--- src/rtl/midi_voice_alloc.sv ---
// MIDI byte-stream parser and voice-slot allocator feeding the synth core.
// Note messages drive a one-slot-per-cycle scan of the voice table; pitch bend bypasses it.
module midi_voice_alloc #(
   parameter int NUM_VOICES = 16
) (
   input  logic       clk,
   input  logic       rst,
   input  logic [7:0] rx_data,
   input  logic       rx_valid,
   output logic       rx_ready,
   output logic       note_pressed,
   output logic       note_released,
   output logic       note_keypress,
   output logic       pitch_wheel,
   output logic [6:0] note,
   output logic [6:0] velocity,
   output logic [3:0] channel,
   output logic [7:0] addr,
   output logic       voice_overflow
);
   localparam int IDX_W = (NUM_VOICES > 1) ? $clog2(NUM_VOICES) : 1;
   localparam logic [IDX_W-1:0] LAST_IDX = IDX_W'(NUM_VOICES - 1);

   typedef enum logic [1:0] {ST_IDLE, ST_SCAN, ST_RESULT} state_t;
   typedef enum logic [1:0] {MSG_ON, MSG_OFF, MSG_AT} msg_t;

   state_t state_reg, state_next;

   // parser state
   logic       accept;
   logic       status_valid_reg;
   logic [2:0] status_type_reg;
   logic [3:0] status_chan_reg;
   logic       data_cnt_reg;
   logic [6:0] data0_reg;
   logic       msg_done;
   logic       scan_start;
   logic       pitch_done;
   msg_t       start_kind;

   // latched message under scan
   msg_t       msg_kind_reg;
   logic [3:0] msg_chan_reg;
   logic [6:0] msg_note_reg;
   logic [6:0] msg_vel_reg;

   // scan bookkeeping
   logic [IDX_W-1:0] scan_idx_reg;
   logic             found_match_reg;
   logic [IDX_W-1:0] match_idx_reg;
   logic             found_free_reg;
   logic [IDX_W-1:0] free_idx_reg;

   // voice table: {channel, note} in RAM, active flags in flops so reset can clear them at once
   logic [10:0]           table_mem [NUM_VOICES];
   logic [10:0]           rd_data_reg;
   logic [IDX_W-1:0]      rd_addr;
   logic [NUM_VOICES-1:0] active_reg;
   logic [NUM_VOICES-1:0] active_next;

   logic             cur_active;
   logic             match_hit;
   logic             free_hit;
   logic             result_en;
   logic             fin_match;
   logic             fin_free;
   logic [IDX_W-1:0] fin_match_idx;
   logic [IDX_W-1:0] fin_free_idx;
   logic [IDX_W-1:0] event_idx;
   logic             do_press;
   logic             do_release;
   logic             do_keypress;
   logic             do_overflow;
   logic             set_en;
   logic             clr_en;

   logic       note_pressed_reg;
   logic       note_released_reg;
   logic       note_keypress_reg;
   logic       pitch_wheel_reg;
   logic       voice_overflow_reg;
   logic [6:0] note_reg;
   logic [6:0] velocity_reg;
   logic [3:0] channel_reg;
   logic [7:0] addr_reg;

   // FSM: state register
   always_ff @(posedge clk) begin
      if (rst) begin
         state_reg <= ST_IDLE;
      end else begin
         state_reg <= state_next;
      end
   end

   // FSM: next state
   always_comb begin
      state_next = state_reg;
      case (state_reg)
         ST_IDLE:   if (scan_start) state_next = ST_SCAN;
         ST_SCAN:   if (scan_idx_reg == LAST_IDX) state_next = ST_RESULT;
         ST_RESULT: state_next = ST_IDLE;
         default:   state_next = ST_IDLE;
      endcase
   end

   // FSM: outputs; read address runs one slot ahead to cover the RAM read latency
   always_comb begin
      rx_ready = (state_reg == ST_IDLE);
      rd_addr  = '0;
      if (state_reg == ST_SCAN && scan_idx_reg != LAST_IDX) begin
         rd_addr = scan_idx_reg + 1'b1;
      end
   end

   always_comb begin
      accept     = rx_valid && rx_ready;
      msg_done   = accept && !rx_data[7] && status_valid_reg &&
                   (data_cnt_reg || status_type_reg[2:1] == 2'b10);
      scan_start = msg_done && !status_type_reg[2] && status_type_reg[1:0] != 2'b11;
      pitch_done = msg_done && status_type_reg == 3'b110;
      case (status_type_reg[1:0])
         2'b00:   start_kind = MSG_OFF;
         2'b01:   start_kind = (rx_data[6:0] == 7'd0) ? MSG_OFF : MSG_ON;
         default: start_kind = MSG_AT;
      endcase
   end

   // Realtime bytes (F8-FF) leave running status and partial data untouched.
   always_ff @(posedge clk) begin
      if (rst) begin
         status_valid_reg <= 1'b0;
         status_type_reg  <= 3'd0;
         status_chan_reg  <= 4'd0;
         data_cnt_reg     <= 1'b0;
         data0_reg        <= 7'd0;
      end else if (accept) begin
         if (rx_data[7]) begin
            if (rx_data[7:3] != 5'b11111) begin
               status_valid_reg <= (rx_data[7:4] != 4'hF);
               status_type_reg  <= rx_data[6:4];
               status_chan_reg  <= rx_data[3:0];
               data_cnt_reg     <= 1'b0;
            end
         end else if (status_valid_reg) begin
            if (msg_done) begin
               data_cnt_reg <= 1'b0;
            end else begin
               data_cnt_reg <= 1'b1;
               data0_reg    <= rx_data[6:0];
            end
         end
      end
   end

   always_ff @(posedge clk) begin
      if (rst) begin
         msg_kind_reg    <= MSG_ON;
         msg_chan_reg    <= 4'd0;
         msg_note_reg    <= 7'd0;
         msg_vel_reg     <= 7'd0;
         scan_idx_reg    <= '0;
         found_match_reg <= 1'b0;
         match_idx_reg   <= '0;
         found_free_reg  <= 1'b0;
         free_idx_reg    <= '0;
      end else if (scan_start) begin
         msg_kind_reg    <= start_kind;
         msg_chan_reg    <= status_chan_reg;
         msg_note_reg    <= data0_reg;
         msg_vel_reg     <= rx_data[6:0];
         scan_idx_reg    <= '0;
         found_match_reg <= 1'b0;
         found_free_reg  <= 1'b0;
      end else if (state_reg == ST_SCAN) begin
         scan_idx_reg <= rd_addr;
         if (match_hit && !found_match_reg) begin
            found_match_reg <= 1'b1;
            match_idx_reg   <= scan_idx_reg;
         end
         if (free_hit && !found_free_reg) begin
            found_free_reg <= 1'b1;
            free_idx_reg   <= scan_idx_reg;
         end
      end
   end

   // The last scan cycle folds in its own slot so the result lands exactly one cycle later.
   always_comb begin
      cur_active    = active_reg[scan_idx_reg];
      match_hit     = cur_active && (rd_data_reg == {msg_chan_reg, msg_note_reg});
      free_hit      = !cur_active;
      result_en     = (state_reg == ST_SCAN) && (scan_idx_reg == LAST_IDX);
      fin_match     = found_match_reg || match_hit;
      fin_match_idx = found_match_reg ? match_idx_reg : scan_idx_reg;
      fin_free      = found_free_reg || free_hit;
      fin_free_idx  = found_free_reg ? free_idx_reg : scan_idx_reg;
      event_idx     = fin_match ? fin_match_idx : fin_free_idx;
      do_press      = result_en && msg_kind_reg == MSG_ON && (fin_match || fin_free);
      set_en        = result_en && msg_kind_reg == MSG_ON && !fin_match && fin_free;
      do_overflow   = result_en && msg_kind_reg == MSG_ON && !fin_match && !fin_free;
      do_release    = result_en && msg_kind_reg == MSG_OFF && fin_match;
      do_keypress   = result_en && msg_kind_reg == MSG_AT && fin_match;
      clr_en        = do_release;
   end

   always_ff @(posedge clk) begin
      if (set_en) begin
         table_mem[fin_free_idx] <= {msg_chan_reg, msg_note_reg};
      end
      rd_data_reg <= table_mem[rd_addr];
   end

   genvar gi;
   generate
      for (gi = 0; gi < NUM_VOICES; gi++) begin : g_slot
         assign active_next[gi] = (set_en && fin_free_idx == IDX_W'(gi)) ? 1'b1 :
                                  (clr_en && fin_match_idx == IDX_W'(gi)) ? 1'b0 :
                                  active_reg[gi];
      end
   endgenerate

   always_ff @(posedge clk) begin
      if (rst) begin
         active_reg <= '0;
      end else begin
         active_reg <= active_next;
      end
   end

   always_ff @(posedge clk) begin
      if (rst) begin
         note_pressed_reg   <= 1'b0;
         note_released_reg  <= 1'b0;
         note_keypress_reg  <= 1'b0;
         pitch_wheel_reg    <= 1'b0;
         voice_overflow_reg <= 1'b0;
         note_reg           <= 7'd0;
         velocity_reg       <= 7'd0;
         channel_reg        <= 4'd0;
         addr_reg           <= 8'd0;
      end else begin
         note_pressed_reg   <= do_press;
         note_released_reg  <= do_release;
         note_keypress_reg  <= do_keypress;
         pitch_wheel_reg    <= pitch_done;
         voice_overflow_reg <= do_overflow;
         if (do_press || do_release || do_keypress) begin
            note_reg     <= msg_note_reg;
            velocity_reg <= msg_vel_reg;
            channel_reg  <= msg_chan_reg;
            addr_reg     <= 8'(event_idx);
         end else if (pitch_done) begin
            note_reg     <= rx_data[6:0];
            velocity_reg <= 7'd0;
            channel_reg  <= status_chan_reg;
         end
      end
   end

   assign note_pressed   = note_pressed_reg;
   assign note_released  = note_released_reg;
   assign note_keypress  = note_keypress_reg;
   assign pitch_wheel    = pitch_wheel_reg;
   assign voice_overflow = voice_overflow_reg;
   assign note           = note_reg;
   assign velocity       = velocity_reg;
   assign channel        = channel_reg;
   assign addr           = addr_reg;

endmodule

--- config.mk ---
export PLATFORM = asap7
export DESIGN_NAME = midi_voice_alloc
export DESIGN_NICKNAME = d
export VERILOG_FILES = /design/src/rtl/midi_voice_alloc.sv
export SDC_FILE = /design/constraint.sdc
export NUM_CORES = 1
export LEC_CHECK = 0
export BUFFER_PORTS_ARGS = -buffer_cell BUFx2_ASAP7_75t_R
export CAP_MARGIN = 20
export CORE_MARGIN = 1
export CORE_UTILIZATION = 55
export CORNER = TC
export DETAILED_ROUTE_END_ITERATION = 6
export PLACE_DENSITY_LB_ADDON = 0.2
export SKIP_LAST_GASP = 1
export SLEW_MARGIN = 10
export SYNTH_ARGS = -nofsm -noshare
export SYNTH_HDL_FRONTEND = slang
export SYNTH_SLANG_ARGS = --single-unit
--- constraint.sdc ---
# times in ps, capacitances in fF
create_clock -name clk -period 340 [get_ports clk]
set_input_delay 17 -clock clk [delete_from_list [all_inputs] [get_ports clk]]
set_output_delay 17 -clock clk [all_outputs]
set_load 10 [all_outputs]
# Word-level counts from Yosys, hierarchy flattened
# Memories as Yosys holds them, arrays and structs flattened. A register that Yosys moved wholly into a read port is not among the register bits.
# Cells that the tools add are included.
dict set report classes {
  add_sub_neg 1
  order_cmp 1
  n_eq_ne 45
  muxes 55
  bitwise_logic 3
  n_reduce_logical 99
}
# cell n
set op_table {}
lappend op_table {{equality test 4 bit (second input constant)} 17}
lappend op_table {{logical AND 1 bit} 53}
lappend op_table {{two-way mux 1 bit} 40}
lappend op_table {{nonzero test 2 bit} 18}
lappend op_table {{equality test 4 x 3 -> 1 bit (second input constant)} 8}
lappend op_table {{two-way mux 7 bit} 4}
lappend op_table {{two-way mux 4 bit} 6}
lappend op_table {{equality test 4 x 2 -> 1 bit (second input constant)} 4}
lappend op_table {{AND reduction 3 bit} 4}
lappend op_table {{equality test 11 bit} 1}
lappend op_table {{equality test 4 x 1 -> 1 bit (second input constant)} 2}
lappend op_table {{zero test 4 bit} 2}
lappend op_table {{inequality test 4 bit (second input constant)} 2}
lappend op_table {{one-hot mux 2 bit (2 select lines)} 2}
lappend op_table {{zero test 1 bit} 7}
lappend op_table {{zero test 7 bit} 1}
lappend op_table {{equality test 2 x 1 -> 1 bit (second input constant)} 3}
lappend op_table {{zero test 2 bit} 3}
lappend op_table {{logical OR 1 bit} 6}
lappend op_table {{inequality test 2 x 1 -> 1 bit (second input constant)} 3}
lappend op_table {{AND reduction 2 bit} 3}
lappend op_table {{< comparator 4 x 5 -> 1 bit (second input constant)} 1}
lappend op_table {{inequality test 5 bit (second input constant)} 1}
lappend op_table {{adder 4 x 1 -> 4 bit (second input constant)} 1}
lappend op_table {{other kinds (8)} 12}
dict set report totals {
  register_bits 95
  ram_bits 176
  input_bits 11
  output_inout_bits 32
  wordCells 245
  mem_count 1
}
# name words word_bits read_ports rd_clocked_by_memory_dff wr line_no
set mem_list {}
lappend mem_list {table_mem 16 11 1 1 1 55} ;# logic [10:0] table_mem [NUM_VOICES];

# Logic depth before layout (Yosys ltp)
dict set report depth {
  depth_word 9
  mapped_depth 12
  mapped_depth_nobuf 7
}

# Worst setup path before layout
# No wires, ideal clock.
dict set report synth_path {
  path_kind {flip-flop to flip-flop}
  start {register scan_idx_reg[2]}
  end {memory table_mem[14][8]}
  setup_time_ps 18.7
  arrival_ps 347.4
  required_time_ps 321.3
  slack_ps -26.0
  path_stages_with_launch 11
  path_buffers 3
  synth_period_minus_slack_ps 366.0
  path_cell_list {DFFHQNx1 > BUFx6f > OR3x2 > OR5x1 > OR2x6 > BUFx12f > OR3x1 > AO31x2 > BUFx6f > NAND2x1 > OA21x2}
}
dict set report synth_between {
  elab_chain_len 9
  elab_cells_between_ends 15
  classes_between {1 x eq/ne; 5 x mux; 9 x reduce/logical}
}
# item line_no
set synth_rtl {}
lappend synth_rtl {{start: declaration} 48} ;# logic [IDX_W-1:0] scan_idx_reg;
lappend synth_rtl {{start signal: assignment} 176} ;# scan_idx_reg <= rd_addr;
lappend synth_rtl {{binary-select mux 1 bit (select 4 bit)} 190} ;# cur_active = active_reg[scan_idx_reg];
lappend synth_rtl {{two-way mux 1 bit (not written as such)} 190}
lappend synth_rtl {{logical AND 1 bit} 191} ;# match_hit = cur_active && (rd_data_reg == {msg_chan_reg, msg_note_reg});
lappend synth_rtl {{logical OR 1 bit} 194} ;# fin_match = found_match_reg || match_hit;
lappend synth_rtl {{zero test 1 bit} 200} ;# set_en = result_en && msg_kind_reg == MSG_ON && !fin_match && fin_free;
lappend synth_rtl {{logical AND 1 bit (2 in series)} 200}
lappend synth_rtl {{two-way mux 1 bit} 208} ;# if (set_en) begin
lappend synth_rtl {{two-way mux 1 bit (not written as such)} 209} ;# table_mem[fin_free_idx] <= {msg_chan_reg, msg_note_reg};
lappend synth_rtl {{end: declaration} 55}
# Several ways; a longest one is shown, not always the timed one. The select of a mux whose other input is x is not followed.

# Worst setup path after layout
dict set report layout_path {
  start {register scan_idx_reg[1]}
  end {register rd_data_reg[3] (read register of table_mem)}
}
dict set report layout_between {
  elab_chain_len 3
  elab_cells_between_ends 4
  classes_between {1 x add/sub; 1 x eq/ne; 1 x mux; 1 x reduce/logical}
}
# item line_no
set layout_rtl {}
lappend layout_rtl {{parallel branches: the longest is 2 deep, another holds adder 4 x 1 -> 4 bit} --}
lappend layout_rtl {{two-way mux 4 bit (*)} 111} ;# if (state_reg == ST_SCAN && scan_idx_reg != LAST_IDX) begin
lappend layout_rtl {{end: declaration} 56} ;# logic [10:0] rd_data_reg;
# Mark *: on every way between the ends.
# A chain may end at the register's enable or synchronous reset.

==> metrics <==
outcome complete, but fails checks; failing checks setup timing; total vias in the final route 15,400; VDD IR max 3.45 mV; CP max stage cell DFFHQNx1; Core Box Area 361 um2; Compound-Gate Fraction of Synth Area 28.2%; NumNets Final 1,704; Hold Crit Depth 5; global-route wire length before repair 7.67 mm; WP data required 423 ps; Worst path depth 9; Max Fanout on Critical Path 38; GR Overflow Total 0; # rows 70; Clock transition at path regs 16 ps; Clock Skew 7.14 ps; number of buffers created by CTS 35; reg2reg path depth 9; clk root buf BUFx4; DRT iter0 DRCs 398; period utilization 109%; CP arrival 453 ps; vias per cell 8.29; placed cell count 1,693; crit path cell chain BUFx6f > XNOR2x2 > OR3x2 > BUFx12f > AND2x2 > AO221x1 > OA211x2 > OR3x1 > NAND2x1; Slew @ Worst Pin 157 ps; P per Cell Area 7640 mW/mm2; Post-Syn Instances 1,500; XOR/XNOR Fraction of Synth Area 1.19%; CP endpoint kind flop; setup violators final 232; Adder-Cell Fraction of Synth Area 0%; Syn Std Cell Area 202 um2; Peak Freq 2.70 GHz; drt first pass iters 4; chip height 21.2 um; routability congestion estimate 0.606; Yosys cell types 33; DRC viols 0; H-Tree Depth 2; yosys warns 1; Design Power 1840 uW; critical path launch point type flop; max reg flops 176; Mapped Avg Cell Area 0.135 um2; Hold Path Class in2reg; WL M4 614 um; fin. max-slew vios 0; number of global-route vias before repair 13,500; wl on M2 1.87 mm; routed wl M3 2.56 mm; Worst Path Buf+Inv 2; Simple-Gate Fraction of Synth Area 23.1%; Overall Global Routing Usage 13.4%; setup TNS -4123 ps; Final Non-Filler Cells 1,855; sequential cell area fraction in the yosys report 40.7%; Die Area 448 um2; Area Overhead vs Synth 19.3%; crit path time final 370 ps; Final Util 66.7%; CTS tree done; Hold Slack 9.48 ps; LEAKAGE 0.295 uW; endpoints failing hold 0; total of max-cap violations 0; setup slack after layout -30.3 ps; Antenna Violating Nets Remaining 0; share of post-route cells with drive strength above 1 49.9%; Clock Latency Late Sink 100 ps; WL final 5.19 mm; flops & latches, synth 282; leading cell type in the layout, fill and taps excluded DFFHQNx1; largest net degree at the start of global routing 51; most frequent cells in the layout DFFHQNx1, NAND2x1, OA21x2, AND2x2, BUFx3; Setup CP Type reg2reg; RSZ-0062 raised after global routing true; CTS max path bufs 3; drt wl/cell 2.80 um; Port-buffer cells 38; Slew HR 51.0%; main combinational cell family by area after synthesis compound AO/OA/AOI/OAI gates; critical path's top delay family simple AND/OR/NAND/NOR gates; CTS sink count 282; initial core utilization 55.9%; Crit path largest cell delay 54 ps; I/O Pins 43; Die X 21.2 um; Antenna Cells 0; DP Wirelength 3.13 mm
-- metrics by stage --
| step | cell area, um2 | worst slack, ps |
|---|---|---|
| 2_1_floorplan | 204 | -16.8 |
| 3_3_place_gp | 213 | -25.4 |
| 3_5_place_dp | 213 | -28.5 |
| 4_1_cts | 236 | -21.8 |
| 5_1_grt | 241 | -36.7 |
| 6_report | 241 | -30.3 |
-- worst min-delay path, cell delays in order --
cell and delay (ps):
BUFx2 13, BUFx2 17, BUFx2 18, INVx2 27, OA21x2 30
-- worst paths after layout --
check	from	end	slack [ps]
worst max-delay path	scan_idx_reg[1]	rd_data_reg[3]	-30
worst min-delay path	rst	state_reg[0]	9
worst max register to register	scan_idx_reg[1]	rd_data_reg[3]	-30
worst min register to register	table_mem[9][9]	table_mem[9][9]	52
-- power breakdown --
group	leakage [uW]	total (uW)	switching [uW]	internal [uW]
Sequential	0.0605	991	3.90	987
Clock	0.0112	816	352	464
Combinational	0.224	35.6	21.2	14.2
Total	0.295	1840	377	1470
-- synth_stat cells --
cell | instances | area (um2)
OR4x1 | 3 | 0.306
OA21x2 | 135 | 13.8
NOR3x1 | 3 | 0.481
OR5x1 | 10 | 1.17
AND4x1 | 10 | 1.02
OA31x2 | 2 | 0.437
NOR2x1 | 30 | 2.62
TIELOx1 | 1 | 0.0437
AND2x2 | 164 | 14.3
OR3x1 | 53 | 4.64
AOI22x1 | 1 | 0.146
AO21x1 | 74 | 6.47
AND3x1 | 34 | 2.97
OR2x2 | 14 | 1.22
DFFHQNx1 | 282 | 82.2
BUFx3 | 12 | 1.05
AND5x2 | 1 | 0.292
INVx1 | 69 | 3.02
AO31x2 | 17 | 3.97
OA211x2 | 107 | 12.5
OR3x2 | 1 | 0.102
BUFx2 | 93 | 6.78
BUFx6f | 15 | 2.19
OR2x6 | 1 | 0.175
XNOR2x2 | 15 | 2.41
AND5x1 | 15 | 1.75
AOI21x1 | 90 | 10.5
BUFx4f | 4 | 0.467
NAND2x1 | 178 | 15.6
AO221x1 | 45 | 6.56
BUFx12f | 1 | 0.262
OAI21x1 | 15 | 1.75
AOI211x1 | 5 | 0.875
-- timing repair --
action | CTS | global route
setup endpoints to repair | 242 | 260
hold buffers | 34 | 0
pin swaps | 38 | 26
cloned | 27 | 8
gates resized for setup | 72 | 73
setup buffers | 28 | 7
endpoints found under the hold margin | 58 | 0
-- cell type report --
cell class | count | area [um2]
fillers | 1707 | 120
multi-input cells | 1039 | 116
flip-flops and latches | 282 | 82.3
repair buffers | 262 | 27.1
clock buffers | 58 | 8.49
well taps | 140 | 4.08
inverters | 69 | 3.03
tie cells | 4 | 0.175
clock inverters | 1 | 0.0729
-- cell families after synthesis --
family                 count (synthesis)
buffers and inverters                194
other                                  1
XOR/XNOR                              15
AO/OA/AOI/OAI                        491
flip-flops                           282
AND/OR/NAND/NOR                      517
-- layer usage --
metal	share of wire [%]	track usage, %
M6	0	0
M2	36	31.7
M4	12	3.41
M5	2.5	2.75
M3	49	27.4
M7	0.039	0
Note: power is estimated with default switching activity, not from simulation.
